==> src/rtl/fpga_reset_sequencer.sv <==
`default_nettype none
// ============================================================================
// Module   : fpga_reset_sequencer
// Function : Merges PLL lock loss and a host soft-reset strobe into one
//            conditioned reset request with a guaranteed minimum assertion
//            length. It reports soft-reset completion once downstream logic
//            has had ACK_DELAY cycles to leave reset.
// Options  : FPGA_RESET_SEQ_COUNT_EN - enables the saturating rst_count
//            sequence counter. When it is undefined, rst_count reads zero.
// Revision : 1.0 - initial release
// ============================================================================
module fpga_reset_sequencer #(
    parameter logic RST_POL     = 1'b0,
    parameter int   SYNC_STAGES = 3,
    parameter int   LOCK_FILTER = 16,
    parameter int   MIN_ASSERT  = 32,
    parameter int   ACK_DELAY   = 16
) (
    input  logic        clk,
    input  logic        rst,
    input  logic        pll_locked,
    input  logic        soft_rst_req,
    output logic        rst_req_out,
    output logic        soft_rst_done,
    output logic        busy,
    output logic [1:0]  rst_cause,
    output logic [15:0] rst_count
);

    localparam int c_CNT_MAX = (MIN_ASSERT > ACK_DELAY) ? MIN_ASSERT : ACK_DELAY;
    localparam int c_CNT_W   = $clog2(c_CNT_MAX + 1);
    localparam int c_FILT_W  = $clog2(LOCK_FILTER + 1);

    localparam logic [c_CNT_W-1:0]  c_ASSERT_LAST = c_CNT_W'(MIN_ASSERT - 1);
    localparam logic [c_CNT_W-1:0]  c_ACK_LAST    = c_CNT_W'(ACK_DELAY - 1);
    localparam logic [c_FILT_W-1:0] c_FILT_FULL   = c_FILT_W'(LOCK_FILTER);

    localparam logic [1:0] c_ST_ASSERT  = 2'd0;
    localparam logic [1:0] c_ST_RELEASE = 2'd1;
    localparam logic [1:0] c_ST_RUN     = 2'd2;

    logic [SYNC_STAGES-1:0] r_sync;
    logic [c_FILT_W-1:0]    r_filt;
    logic [1:0]             r_state;
    logic [c_CNT_W-1:0]     r_cnt;
    logic                   r_soft_pending;

    logic                   w_lock_sync;
    logic                   w_lock_ok;
    logic                   w_pll_trig;
    logic                   w_soft_trig;
    logic                   w_trig;
    logic [1:0]             w_state_nxt;
    logic [c_CNT_W-1:0]     w_cnt_nxt;
    logic                   w_rst_req_nxt;
    logic                   w_busy_nxt;
    logic                   w_done_nxt;
    logic [1:0]             w_cause_nxt;
    logic                   w_pending_nxt;

    // Shift the asynchronous PLL lock status through the synchronizer chain.
    always_ff @(posedge clk) begin
        if (rst) begin
            r_sync <= '0;
        end else begin
            r_sync <= {r_sync[SYNC_STAGES-2:0], pll_locked};
        end
    end

    assign w_lock_sync = r_sync[SYNC_STAGES-1];

    // Count consecutive synchronized-high cycles and saturate once lock is trusted.
    always_ff @(posedge clk) begin
        if (rst) begin
            r_filt <= '0;
        end else if (!w_lock_sync) begin
            r_filt <= '0;
        end else if (r_filt != c_FILT_FULL) begin
            r_filt <= r_filt + 1'b1;
        end
    end

    // Lock drops in the same cycle the synchronized input goes low.
    // It does not wait for the filter counter to clear.
    assign w_lock_ok   = w_lock_sync && (r_filt == c_FILT_FULL);
    assign w_pll_trig  = !w_lock_ok;
    assign w_soft_trig = soft_rst_req;
    assign w_trig      = w_pll_trig || w_soft_trig;

    // State register and sequence counter.
    always_ff @(posedge clk) begin
        if (rst) begin
            r_state <= c_ST_ASSERT;
            r_cnt   <= '0;
        end else begin
            r_state <= w_state_nxt;
            r_cnt   <= w_cnt_nxt;
        end
    end

    // Next-state logic. Any trigger restarts the assertion window from zero.
    // Reaching the last ASSERT count without a trigger always exits, so the
    // counter never needs to saturate explicitly.
    always_comb begin
        w_state_nxt = r_state;
        w_cnt_nxt   = r_cnt;
        case (r_state)
            c_ST_ASSERT: begin
                if (w_trig) begin
                    w_cnt_nxt = '0;
                end else if (r_cnt == c_ASSERT_LAST) begin
                    w_state_nxt = c_ST_RELEASE;
                    w_cnt_nxt   = '0;
                end else begin
                    w_cnt_nxt = r_cnt + 1'b1;
                end
            end
            c_ST_RELEASE: begin
                if (w_trig) begin
                    w_state_nxt = c_ST_ASSERT;
                    w_cnt_nxt   = '0;
                end else if (r_cnt == c_ACK_LAST) begin
                    w_state_nxt = c_ST_RUN;
                    w_cnt_nxt   = '0;
                end else begin
                    w_cnt_nxt = r_cnt + 1'b1;
                end
            end
            c_ST_RUN: begin
                if (w_trig) begin
                    w_state_nxt = c_ST_ASSERT;
                    w_cnt_nxt   = '0;
                end
            end
            default: begin
                w_state_nxt = c_ST_ASSERT;
                w_cnt_nxt   = '0;
            end
        endcase
    end

    // Output decode from the next state, so every output is a flop.
    always_comb begin
        w_rst_req_nxt = (w_state_nxt == c_ST_ASSERT) ? RST_POL : ~RST_POL;
        w_busy_nxt    = (w_state_nxt != c_ST_RUN);
        w_done_nxt    = (r_state == c_ST_RELEASE) && (w_state_nxt == c_ST_RUN) && r_soft_pending;
        w_cause_nxt   = w_trig ? {w_soft_trig, w_pll_trig} : rst_cause;
        // A PLL abort leaves the pending flag alone.
        // The soft request is still acknowledged after recovery.
        w_pending_nxt = w_soft_trig ? 1'b1 : (w_done_nxt ? 1'b0 : r_soft_pending);
    end

    // Output and pending-flag registers.
    always_ff @(posedge clk) begin
        if (rst) begin
            rst_req_out    <= RST_POL;
            busy           <= 1'b1;
            soft_rst_done  <= 1'b0;
            rst_cause      <= 2'b00;
            r_soft_pending <= 1'b0;
        end else begin
            rst_req_out    <= w_rst_req_nxt;
            busy           <= w_busy_nxt;
            soft_rst_done  <= w_done_nxt;
            rst_cause      <= w_cause_nxt;
            r_soft_pending <= w_pending_nxt;
        end
    end

`ifdef FPGA_RESET_SEQ_COUNT_EN
    logic        w_enter_assert;
    logic [15:0] r_rst_count;

    // Count only fresh entries into ASSERT. Restarts within ASSERT are not counted.
    assign w_enter_assert = (r_state != c_ST_ASSERT) && (w_state_nxt == c_ST_ASSERT);

    // Saturating count of reset sequences.
    always_ff @(posedge clk) begin
        if (rst) begin
            r_rst_count <= 16'h0000;
        end else if (w_enter_assert && (r_rst_count != 16'hFFFF)) begin
            r_rst_count <= r_rst_count + 16'd1;
        end
    end

    assign rst_count = r_rst_count;
`else
    assign rst_count = 16'h0000;
`endif

endmodule
`default_nettype wire

==> config.mk <==
export PLATFORM = asap7
export DESIGN_NAME = fpga_reset_sequencer
export DESIGN_NICKNAME = d
export VERILOG_FILES = /design/src/rtl/fpga_reset_sequencer.sv
export SDC_FILE = /design/constraint.sdc
export NUM_CORES = 1
export LEC_CHECK = 0
export BUFFER_PORTS_ARGS = -buffer_cell BUFx2_ASAP7_75t_R
export CORE_AREA = 1 1 6.8 7
export CORNER = BC
export DETAILED_ROUTE_END_ITERATION = 12
export DIE_AREA = 0 0 7.8 8
export PLACE_DENSITY = 0.8
export SLEW_MARGIN = 40
export SYNTH_ARGS = -nofsm -noshare
export SYNTH_HDL_FRONTEND = slang
export SYNTH_SLANG_ARGS = --single-unit
==> constraint.sdc <==
# times in ps, capacitances in fF
create_clock -name clk -period 200 [get_ports clk]
set_clock_uncertainty 10 [all_clocks]
set_input_delay 10 -clock clk [delete_from_list [all_inputs] [get_ports clk]]
set_output_delay 10 -clock clk [all_outputs]
set_load 2 [all_outputs]
---- After elaboration in Yosys (flattened, before gate mapping) ----
Cells that the tools add are included.
storage, ports and cells
  register bits ........................... 22
  memories kept ........................... 0
  bits in writable memories ............... 0
  latch bits .............................. 0
  output and inout bits ................... 21
  bits of input ports ..................... 4
  ROM bits ................................ 0
operators by class
  reduce and logical (&&, ||, !) cells .... 9
  equality and inequality tests ........... 9
  div/mod/pow operators ................... 0
  shift-type cells ........................ 0
  multipliers ............................. 0
  add/sub/neg operators ................... 2
  mux-type cells .......................... 15
  bitwise logic cells ..................... 1
  $lt $le $gt $ge ......................... 0
operator list
  operator               number
  $mux W6                5
  $pmux W6 S3            1
  $mux W2                5
  $add A6 B1 Y6 const B  1
  $eq A6 B4 Y1 const B   1
  $eq A6 B5 Y1 const B   1
  $pmux W2 S3            1
  $add A5 B1 Y5 const B  1
  $eq A5 B5 Y1 const B   1
  $ne A5 B5 Y1 const B   1
  $eq A2 B2 Y1 const B   2
  $logic_not A2 Y1       2
  $ne A2 B2 Y1 const B   2
  $logic_and A1 B1 Y1    3
  $mux W1                3
  $eq A2 B1 Y1 const B   1
  $reduce_bool A2 Y1     1
  $reduce_or A2 Y1       1
  $logic_not A1 Y1       1
  $logic_or A1 B1 Y1     1
  $not A1 Y1             1

---- Logic depth before layout (Yosys ltp) ----
Gate-level depths: netlist of the first run.
  depth in word-level cells ............... 11
  mapped depth ............................ 6

---- Least setup slack after synthesis of the first run ----
Ideal clock, no wire load.
  path kind ............................... reg2reg
  start ................................... register r_filt[1]
  end ..................................... register r_cnt[5]
  clock period less this slack ............ 209.2 ps
  library setup time ...................... 14.9 ps
  stages on the path, launching flop included .. 7
  setup slack ............................. -9.2 ps
  data arrival time ....................... 184.2 ps
  cells stage by stage .................... DFFHQNx1 > NAND2x1 > OR5x2 > OR4x1 > BUFx6f > OA33x2 > INVx2
between the ends
  cells in the longest elaborated chain, start to end .. 6
  elaborated cells on any way between the ends .. 8
  classes of those cells .................. eq/ne: 2; mux: 3; reduce/logical: 3
RTL lines
  what                               line      source
  start: declaration                 43        logic [c_FILT_W-1:0] r_filt;
  start signal: assignment           79        r_filt <= r_filt + 1'b1;
  $eq A5 B5 Y1 *                     85        assign w_lock_ok = w_lock_sync && (r_filt == c_FILT_FULL);
  $logic_and A1 B1 Y1 *              85
  $logic_not A1 Y1 *                 86        assign w_pll_trig = !w_lock_ok;
  $logic_or A1 B1 Y1 *               88        assign w_trig = w_pll_trig || w_soft_trig;
  $mux W6, on equally long branches  119, 109
  $pmux W6 S3                        107       case (r_state)
  end signal: assignment             97        r_cnt <= w_cnt_nxt;
  end: declaration                   45        logic [c_CNT_W-1:0] r_cnt;
Every way passes the cells marked *; elsewhere a longest branch is shown, timed or not.
A chain may end at the register's enable or synchronous reset.

---- Final worst setup path of the first run ----
  start ................................... register r_filt[2]
  end ..................................... register r_cnt[2]
The elaborated chain is that of the path after synthesis.

==> results of run 1 <==
## how the worst max path moves through the flow
stage          slack, ps                     to  cells after the start                    from
2_1_floorplan         -6  r_cnt[5]$_SDFFE_PP0P_                      6  r_filt[2]$_SDFFE_PP0P_
3_3_place_gp          12  r_cnt[2]$_SDFFE_PP0P_                      6  r_filt[2]$_SDFFE_PP0P_
3_5_place_dp          10  r_cnt[1]$_SDFFE_PP0P_                      6  r_filt[2]$_SDFFE_PP0P_
4_1_cts                8  r_cnt[2]$_SDFFE_PP0P_                      6  r_filt[2]$_SDFFE_PP0P_
6_report               8  r_cnt[2]$_SDFFE_PP0P_                      6  r_filt[2]$_SDFFE_PP0P_
5_1_grt                3  r_cnt[2]$_SDFFE_PP0P_                      6  r_filt[2]$_SDFFE_PP0P_
## worst max-delay path, delay by kind of cell (launching register included)
kind,cells,cell delay (ps)
AND/OR/NAND/NOR,3,95
flip-flops,1,43
AO/OA/AOI/OAI,1,9
buffers and inverters,2,25
## metrics by stage
step,worst slack (ps),setup TNS [ps],cell area [sq um],util,cells
2_1_floorplan,-5.97,-5.97,16.1,-,142
3_3_place_gp,11.6,0,17.6,0.543,186
3_5_place_dp,9.74,0,17.6,0.543,186
4_1_cts,8.16,0,18.5,0.569,197
5_1_grt,2.55,0,18.5,0.569,197
6_report,7.59,0,18.5,0.569,197
## sequential cells by signal, summed over array words and instances (netlist names), 2 cells and up
| name | cells |
|---|---|
| rst_cause | 2 |
| r_state | 2 |
| r_filt | 5 |
| r_cnt | 6 |
| r_sync | 3 |
## per-layer routing
layer	wire length (microns)	vias to the layer above
M5	11	0
M3	124	70
M6	0	0
M7	0	-
M4	31	11
M1	-	432
M2	86	529
## cell type report
| cell class | instances | area [sq um] |
|---|---|---|
| clock buffers | 4 | 0.335 |
| fillers | 187 | 14.0 |
| inverters | 18 | 0.802 |
| multi-input cells | 67 | 6.69 |
| flip-flops and latches | 22 | 6.42 |
| well taps | 42 | 1.22 |
| tie cells | 16 | 0.700 |
| repair buffers | 28 | 2.29 |
## power by group through the flow
stage / combinational, uW / clock (uW) / sequential [uW]
2_1_floorplan: 20.7 / 0 / 174
3_3_place_gp: 17.9 / 0 / 174
3_5_place_dp: 17.9 / 0 / 174
4_1_cts: 21.1 / 85.1 / 168
5_1_grt: 22.5 / 89.7 / 168
6_report: 21.6 / 83.9 / 168
## synthesized netlist by cell type, drive strengths merged
cell / number
DFFHQN: 22
BUF: 19
INV: 18
NOR2: 13
OA21: 7
OR3: 7
AND2: 6
AOI21: 5
NAND2: 5
AO21: 4
OR2: 4
OR4: 4
AND3: 2
OA211: 2
XNOR2: 2
AO221: 1
OA33: 1
OAI21: 1
OAI22: 1
OR5: 1
TIELO: 1
XOR2: 1
## cell families after synthesis
family / after synthesis / share of synthesized area
AND/OR/NAND/NOR: 42 / 0.244
buffers and inverters: 37 / 0.149
AO/OA/AOI/OAI: 22 / 0.158
flip-flops: 22 / 0.415
XOR/XNOR: 3 / 0.0311
other: 1 / 0.00283
==> key figures, run 1 <==
Route
  • DRT Pass-1 Iters: 2
  • Drt initial violations: 33
  • Final wirelength: between 200 and 300 microns
  • Vias per inst: 5.29
  • DRT antenna net count: 0
  • WL per Instance: 1.28 microns
  • Drt drc: 0
  • Via count: about 1000

Clocking
  • Setup Fix Bufs, Post-CTS: 0
  • Worst-path clk slew: 27 ps
  • CTS max path bufs: 2
  • CTS tree: built
  • H-tree Lvls: 1
  • Hold_buf cts: 7
  • Root Driver: BUFx2
  • TritonCTS Buffers: 3
  • Clock sink total: 22
  • Worst-Skew Late Latency: 35 ps
  • # resized after CTS: 0

Floorplan
  • IO Pins: 25
  • Core Rows: 21
  • Starting density of the core: 0.476
  • Die W: 7.80 microns
  • Die Y: 8 microns
  • Die area: 62.4 sq um
  • Core Box Area: 32.5 sq um

Timing
  • Max-slew violation count: 0
  • Tcrit/Tclk final: 0.962
  • Final setup viols: 0
  • Max Fclk: 5200 MHz
  • RSZ-0062 raised after global routing: false
  • Hold Fails Final Rpt: 0
  • Relative slew slack: 0.876
  • Hold_ws: 0.868 ps
  • Fin crit period: 192 ps
  • Least-Margin Pin Slew: 39.5 ps

Layout
  • Most frequent cells in the layout: DFFHQNx1 (22), BUFx2 (18), INVx1 (17)
  • Commonest non-fill, non-tap cell in the layout: DFFHQNx1
  • # diodes: 0
  • Area grow syn2layout: 19.4%
  • Proportion of layout cells with a drive suffix above 1: 0.368
  • Final nets: 160

Critical path
  • Endpoint class of the critical path: register
  • Reg2Reg Launch Point: r_filt[2]$_SDFFE_PP0P_
  • Reg2Reg Setup Slack: 8 ps
  • CP Cell Sequence: INVx1 > OR5x2 > BUFx3 > OR2x2 > OR4x1 > AOI21x1
  • Required @ worst endpoint: 216 ps
  • Reg2reg path depth: 6
  • Reg2reg end: r_cnt[2]$_SDFFE_PP0P_
  • Slowest cell delay on critical path: ~43 ps
  • Critical path class: reg2reg
  • Startpoint types: register
  • CP max FO: 8
  • Worst EP arrival: just over 200 ps
  • Crit path max-delay cell type: DFFHQNx1

Yosys
  • Yosys cell types: 26
  • Synth area leader: DFFHQNx1
  • Seq cells post-synth: 22
  • Share of the yosys chip area belonging to registers: 0.415
  • Synth top area share: 0.415
  • Area of the mapped netlist: about 15 sq um
  • Yosys warnings: 1
  • Mapped Cells: roughly 130
  • Top cells by area, synth: DFFHQNx1 (42%), BUFx2 (7.5%), NOR2x1 (7.4%)
  • Avg Inst Size Synth: 0.122 sq um

Global route
  • Top Usage Layer GRT: M3
  • GRT overflow: 0
  • First-pass GRT wire length: 422 microns
  • M2 Use GR: 0.105
  • Total GRT Usage: 0.0534
  • M3 global-route usage: 0.108
  • Largest net degree at the start of global routing: 13
  • Vias in the first global route: 993
  • M4 GRT Util: 0.0217

Run status
  • Status: complete, no violations

Placement
  • RePlAce Congestion: 0.488
  • Port Buffers: 8
  • DP HPWL: around 200 microns

Power
  • Switching power: 66.1 uW
  • Flop pwr share: 0.614
  • Total Power: 273 uW
  • Power Dens Cells: 14800 nW/um^2
  • Static Leak: 0.0114 uW
  • Internal power: a little over 200 uW
  • Peak supply drop: 7.64 mV
  • Clock power share: 0.307
  • Combinational share of power: 0.079
  • Net Sw Frac: 0.242

Hold path
  • Hold Path Stages: 4
  • WHS Endpoint: r_cnt[1]$_SDFFE_PP0P_
  • HP Class: in2reg
  • Min-Delay Startpoint: rst

Run
  • Max-Cap Viols: 0
Note: power is estimated with default switching activity, not from simulation.
==> run 2: changes to the inputs <==
- RECOVER_POWER: not set -> 25
==> key figures, run 2 (synthesis results as in run 1) <==
Layout
  • Biggest regs: r_cnt (6), r_filt (5), r_sync (3) (unchanged)
  • Area grow syn2layout: 19.3% (was 19.4%)
  • Proportion of layout cells with a drive suffix above 1: 0.368 (unchanged)
  • Largest register FFs: 6 (unchanged)
  • Final nets: 160 (unchanged)
  • Fill count: 188 (was 187)
  • Most frequent cells in the layout: DFFHQNx1 (22), BUFx2 (19), INVx1 (17) (was DFFHQNx1 (22), BUFx2 (18), INVx1 (17))
  • Non-Filler Cell Area, Final: 18.4 sq um (was 18.5 sq um)
  • Commonest non-fill, non-tap cell in the layout: DFFHQNx1 (unchanged)
  • # diodes: 0 (unchanged)
  • Largest Register: r_cnt (unchanged)

Route
  • Vias per inst: 5.29 (unchanged)
  • Final wirelength: 253 microns (unchanged)
  • Via count: 1042 (unchanged)
  • DR WL M4: 31 microns (unchanged)
  • Routed wl M3: 124 microns (unchanged)
  • Drt drc: 0 (unchanged)
  • M2 wire length: 86 microns (unchanged)
  • DRT Pass-1 Iters: 2 (unchanged)
  • WL per Instance: 1.28 microns (unchanged)
  • Drt initial violations: 33 (unchanged)
  • DRT antenna net count: 0 (unchanged)

Timing
  • Least-Margin Pin Slew: 39.5 ps (unchanged)
  • Fin crit period: 192 ps (unchanged)
  • Hold Fails Final Rpt: 0 (unchanged)
  • Relative slew slack: 0.876 (unchanged)
  • Max Fclk: 5200 MHz (unchanged)
  • Hold_ws: 0.868 ps (unchanged)
  • Tcrit/Tclk final: 0.962 (unchanged)
  • RSZ-0062 raised after global routing: false (unchanged)
  • Max-slew violation count: 0 (unchanged)
  • Final setup viols: 0 (unchanged)

Hold path
  • Hold Path Stages: 4 (unchanged)
  • HP Class: in2reg (unchanged)
  • Min-Delay Startpoint: rst (unchanged)
  • WHS Endpoint: r_cnt[1]$_SDFFE_PP0P_ (unchanged)

Critical path
  • Reg2Reg Launch Point: r_filt[2]$_SDFFE_PP0P_ (unchanged)
  • Worst EP arrival: 208 ps (about the same)
  • Slowest cell delay on critical path: 43 ps (about the same)
  • Reg2Reg Setup Slack: 8 ps (about the same)
  • Crit path max-delay cell type: DFFHQNx1 (unchanged)
  • Critical path class: reg2reg (unchanged)
  • Endpoint class of the critical path: register (unchanged)
  • Bufs and invs on worst path: 2 (unchanged)
  • Reg2reg end: r_cnt[2]$_SDFFE_PP0P_ (unchanged)
  • Reg2reg path depth: 6 (unchanged)
  • CP Cell Sequence: INVx1 > OR5x2 > BUFx3 > OR2x2 > OR4x1 > AOI21x1 (unchanged)
  • Required @ worst endpoint: 216 ps (about the same)
  • Startpoint types: register (unchanged)
  • Top cell family by delay on the critical path: simple AND/OR/NAND/NOR gates (unchanged)
  • Crit path depth: 6 (unchanged)
  • CP max FO: 8 (unchanged)

Power
  • Net Sw Frac: 0.242 (about the same)
  • Internal power: 207 uW (about the same)
  • Flop pwr share: 0.614 (about the same)
  • Combinational share of power: 0.079 (about the same)
  • Static Leak: 0.0114 uW (about the same)
  • Switching power: 66.1 uW (about the same)
  • Peak supply drop: 7.64 mV (about the same)
  • Clock power share: 0.307 (about the same)
  • Power Dens Cells: 14800 nW/um^2 (about the same)

Global route
  • M2 Use GR: 0.105 (unchanged)
  • Top Usage Layer GRT: M3 (unchanged)
  • Total GRT Usage: 0.0534 (unchanged)
  • M4 GRT Util: 0.0217 (unchanged)
  • GRT overflow: 0 (unchanged)
  • First-pass GRT wire length: 422 microns (unchanged)
  • Vias in the first global route: 993 (unchanged)
  • Largest net degree at the start of global routing: 13 (unchanged)
  • M3 global-route usage: 0.108 (unchanged)

Placement
  • Placed inst area: 17.6 sq um (unchanged)
  • DP HPWL: 197 microns (unchanged)
  • RePlAce Congestion: 0.488 (unchanged)
  • Port Buffers: 8 (unchanged)

Clocking
  • CTS max path bufs: 2 (unchanged)
  • H-tree Lvls: 1 (unchanged)
  • Worst-Skew Late Latency: 35 ps (about the same)
  • Setup Fix Bufs, Post-CTS: 0 (unchanged)
  • Worst-path clk slew: 27 ps (about the same)
  • # resized after CTS: 0 (unchanged)
  • Clock sink total: 22 (unchanged)
  • CTS tree: built (unchanged)
  • Root Driver: BUFx2 (unchanged)
  • TritonCTS Buffers: 3 (unchanged)

Floorplan
  • Die W: 7.80 microns (unchanged)
  • Starting density of the core: 0.476 (unchanged)
  • Die Y: 8 microns (unchanged)
  • IO Pins: 25 (unchanged)
  • Core Box Area: 32.5 sq um (unchanged)
  • Die area: 62.4 sq um (unchanged)
  • Core Rows: 21 (unchanged)

Run
  • Max-Cap Viols: 0 (unchanged)

Run status
  • Status: complete, no violations (unchanged)
run 2: cell count changes in the layout (fill, tap and decap cells not counted):
| cell | before | now |
|---|---|---|
| BUFx3 | 12 | 11 |
| BUFx2 | 18 | 19 |
run 2: area by class of cell:
class                   instances  area [sq um]  share of cell area
clock buffers                   4         0.335              0.0182
inverters                      18         0.802              0.0435
multi-input cells              67          6.69               0.363
flip-flops and latches         22          6.42               0.348
well taps                      42          1.22              0.0664
tie cells                      16         0.700              0.0379
repair buffers                 28          2.27               0.123
run 2: worst max-delay path by stage:
stage,slack [ps],start,to
after floorplan,-6,r_filt[2]$_SDFFE_PP0P_,r_cnt[5]$_SDFFE_PP0P_
after global routing,3,r_filt[2]$_SDFFE_PP0P_,r_cnt[2]$_SDFFE_PP0P_
final,8,r_filt[2]$_SDFFE_PP0P_,r_cnt[2]$_SDFFE_PP0P_
after detailed placement,10,r_filt[2]$_SDFFE_PP0P_,r_cnt[1]$_SDFFE_PP0P_
after CTS,8,r_filt[2]$_SDFFE_PP0P_,r_cnt[2]$_SDFFE_PP0P_
after global placement,12,r_filt[2]$_SDFFE_PP0P_,r_cnt[2]$_SDFFE_PP0P_
run 2: repair_timing:
item	CTS	global route
hold endpoints to repair	14	0
hold buffers	7	0
setup endpoints to repair	0	0
run 2: worst register-to-register path, stage delays in order (launching register included):
cell and delay [ps]:
DFFHQNx1 43, INVx1 7, OR5x2 39, BUFx3 18
OR2x2 26, OR4x1 31, AOI21x1 9
run 2: power groups by stage:
| stage | logic (uW) | registers [uW] | clock network, uW |
|---|---|---|---|
| 2_1_floorplan | 20.7 | 174 | 0 |
| 3_3_place_gp | 17.9 | 174 | 0 |
| 3_5_place_dp | 17.9 | 174 | 0 |
| 4_1_cts | 21.1 | 168 | 85.1 |
| 5_1_grt | 22.5 | 168 | 89.7 |
| 6_report | 21.6 | 168 | 83.9 |
run 2: stage by stage:
step,total power (uW),setup WS [ps],utilization,std cells,TNS [ps]
6_report,273,7.59,0.568,197,0
5_1_grt,280,2.55,0.568,197,0
3_3_place_gp,192,11.6,0.543,186,0
3_5_place_dp,192,9.74,0.543,186,0
4_1_cts,274,8.16,0.569,197,0
2_1_floorplan,195,-5.97,-,142,-5.97
run 2: metal layers:
metal / vias up / share of wire
M1: 432 / -
M5: 0 / 0.043
M4: 11 / 0.12
M6: 0 / 0
M3: 70 / 0.49
M7: - / 0
M2: 529 / 0.34
==> run 3: changes to the inputs <==
- CTS_BUF_LIST: not set -> BUFx4_ASAP7_75t_R BUFx8_ASAP7_75t_R BUFx16f_ASAP7_75t_R
==> key figures, run 3 (synthesis results as in run 1) <==
Run status
  • Status: complete, no violations (unchanged)

Layout
  • Area grow syn2layout: 21.2% (was 19.3%)
  • Fill count: 187 (was 188)
  • Final nets: 162 (was 160)
  • Most frequent cells in the layout: DFFHQNx1 (22), BUFx2 (18), INVx1 (17) (was DFFHQNx1 (22), BUFx2 (19), INVx1 (17))
  • Proportion of layout cells with a drive suffix above 1: 0.376 (was 0.368)
  • # diodes: 0 (unchanged)
  • Biggest regs: r_cnt (6), r_filt (5), r_sync (3) (unchanged)
  • Final Util: 0.577 (was 0.568)
  • Commonest non-fill, non-tap cell in the layout: DFFHQNx1 (unchanged)
  • Largest register FFs: 6 (unchanged)
  • Largest Register: r_cnt (unchanged)

Timing
  • Hold Fails Final Rpt: 0 (unchanged)
  • Max-slew violation count: 0 (unchanged)
  • Max Fclk: 5220 MHz (was 5200 MHz)
  • Total negative slack: 0 ps (unchanged)
  • Setup WS post-layout: 8.25 ps (was 7.59 ps)
  • Least-Margin Pin Slew: 40.6 ps (was 39.5 ps)
  • RSZ-0062 raised after global routing: false (unchanged)
  • Relative slew slack: 0.873 (was 0.876)
  • Final setup viols: 0 (unchanged)
  • Fin crit period: 192 ps (about the same)
  • Tcrit/Tclk final: 0.959 (was 0.962)

Hold path
  • Min-Delay Startpoint: rst (unchanged)
  • HP Class: in2reg (unchanged)
  • Hold Path Stages: 4 (unchanged)
  • WHS Endpoint: rst_cause[0]$_SDFFE_PP0P_ (was r_cnt[1]$_SDFFE_PP0P_)

Clocking
  • Clock sink total: 22 (unchanged)
  • Root Driver: BUFx4 (was BUFx2)
  • Worst-path clk slew: 18 ps (was 27 ps)
  • TritonCTS Buffers: 3 (unchanged)
  • CTS tree: built (unchanged)
  • CTS max path bufs: 2 (unchanged)
  • Worst-Skew Late Latency: 39 ps (was 35 ps)
  • H-tree Lvls: 1 (unchanged)
  • Setup Fix Bufs, Post-CTS: 0 (unchanged)

Critical path
  • Required @ worst endpoint: 228 ps (was 216 ps)
  • Reg2Reg Launch Point: r_filt[2]$_SDFFE_PP0P_ (unchanged)
  • CP Cell Sequence: INVx1 > OR5x2 > BUFx3 > OR2x2 > OA21x2 > OA21x2 > BUFx2 (was INVx1 > OR5x2 > BUFx3 > OR2x2 > OR4x1 > AOI21x1)
  • Startpoint types: register (unchanged)
  • Top cell by count, worst path: OA21x2
  • Critical path class: reg2reg (unchanged)
  • Endpoint class of the critical path: register (unchanged)
  • Slowest cell delay on critical path: 41 ps (was 43 ps)
  • Crit path max-delay cell type: DFFHQNx1 (unchanged)
  • Reg2reg end: r_soft_pending$_SDFFE_PP0P_ (was r_cnt[2]$_SDFFE_PP0P_)
  • CP max FO: 8 (unchanged)
  • Worst EP arrival: 220 ps (was 208 ps)
  • Reg2reg path depth: 7 (was 6)
  • Reg2Reg Setup Slack: 8 ps (about the same)

Route
  • Vias per inst: 5.21 (was 5.29)
  • DRT Pass-1 Iters: 2 (unchanged)
  • Drt drc: 0 (unchanged)
  • Via count: 1037 (was 1042)
  • DRT antenna net count: 0 (unchanged)
  • DR WL M4: 29 microns (was 31 microns)
  • WL per Instance: 1.29 microns (was 1.28 microns)
  • Routed wl M3: 127 microns (was 124 microns)
  • Final wirelength: 256 microns (was 253 microns)
  • M2 wire length: 88 microns (was 86 microns)
  • Drt initial violations: 31 (was 33)

Global route
  • GRT overflow: 0 (unchanged)
  • Largest net degree at the start of global routing: 13 (unchanged)
  • First-pass GRT wire length: 425 microns (was 422 microns)
  • Vias in the first global route: 998 (was 993)
  • Total GRT Usage: 0.0535 (was 0.0534)

Floorplan
  • Core Box Area: 32.5 sq um (unchanged)
  • Die area: 62.4 sq um (unchanged)
  • IO Pins: 25 (unchanged)
  • Core Rows: 21 (unchanged)
  • Starting density of the core: 0.476 (unchanged)
  • Die W: 7.80 microns (unchanged)
  • Die Y: 8 microns (unchanged)

Run
  • Max-Cap Viols: 0 (unchanged)

Placement
  • RePlAce Congestion: 0.488 (unchanged)
  • Worst slack, placed: 9.74 ps (unchanged)
  • Port Buffers: 8 (unchanged)
  • DP HPWL: 197 microns (unchanged)

Power
  • Static Leak: 0.0116 uW (was 0.0114 uW)
  • Peak supply drop: 10.4 mV (was 7.64 mV)
  • Power Dens Cells: 16000 nW/um^2 (was 14800 nW/um^2)
[run 3: worst max-delay path, delay by kind of cell (launching register included)]
| family | cells | cell delay [ps] |
|---|---|---|
| AOI/OAI and AO/OA | 2 | 36 |
| buffers and inverters | 3 | 38 |
| DFF | 1 | 41 |
| and+or+nand+nor | 2 | 65 |
[run 3: through the flow]
step | power (uW) | hold WS [ps] | std cells | area [sq um]
after detailed placement | 192 | 13.9 | 186 | 17.6
after floorplan | 195 | 2.15 | 142 | 16.1
after global routing | 306 | 2.18 | 199 | 18.7
after global placement | 192 | 13.7 | 186 | 17.6
after CTS | 300 | 0.739 | 199 | 18.7
final | 300 | 2.58 | 199 | 18.7
[run 3: repair_timing]
action / CTS / global route
hold buffers: 9 / 0
resized for setup: 0 / 0
endpoints found under the hold margin: 14 / 0
endpoints found under the setup margin: 0 / 0
[run 3: cell type report]
cell class	instances	area (sq um)	share of cell area
Multi-Input combinational cell	67	6.69	0.357
Sequential cell	22	6.42	0.342
Timing Repair Buffer	30	2.42	0.129
Tap cell	42	1.22	0.0654
Inverter	18	0.802	0.0428
Tie cell	16	0.700	0.0374
Clock buffer	4	0.481	0.0257
[run 3: power by group]
part           internal [uW]  switching [uW]  total [uW]
Combinational           8.88            13.5        22.4
Sequential               167            1.37         168
Clock                   58.6            51.2         110
Total                    234            66.1         300
[run 3: metal layers]
layer / up-vias / part of all wire / track usage
M7: - / 0 / 0
M2: 545 / 0.34 / 0.103
M6: 0 / 0 / 0
M5: 0 / 0.039 / 0.0245
M3: 47 / 0.50 / 0.111
M1: 436 / - / -
M4: 9 / 0.11 / 0.0224
[run 3: worst max path at each step]
stage,slack (ps),start,to,cells after the start
after floorplan,-6,r_filt[2]$_SDFFE_PP0P_,r_cnt[5]$_SDFFE_PP0P_,6
after global placement,12,r_filt[2]$_SDFFE_PP0P_,r_cnt[2]$_SDFFE_PP0P_,6
after detailed placement,10,r_filt[2]$_SDFFE_PP0P_,r_cnt[1]$_SDFFE_PP0P_,6
after CTS,8,r_filt[2]$_SDFFE_PP0P_,r_soft_pending$_SDFFE_PP0P_,7
after global routing,4,r_filt[2]$_SDFFE_PP0P_,r_soft_pending$_SDFFE_PP0P_,7
final,8,r_filt[2]$_SDFFE_PP0P_,r_soft_pending$_SDFFE_PP0P_,7
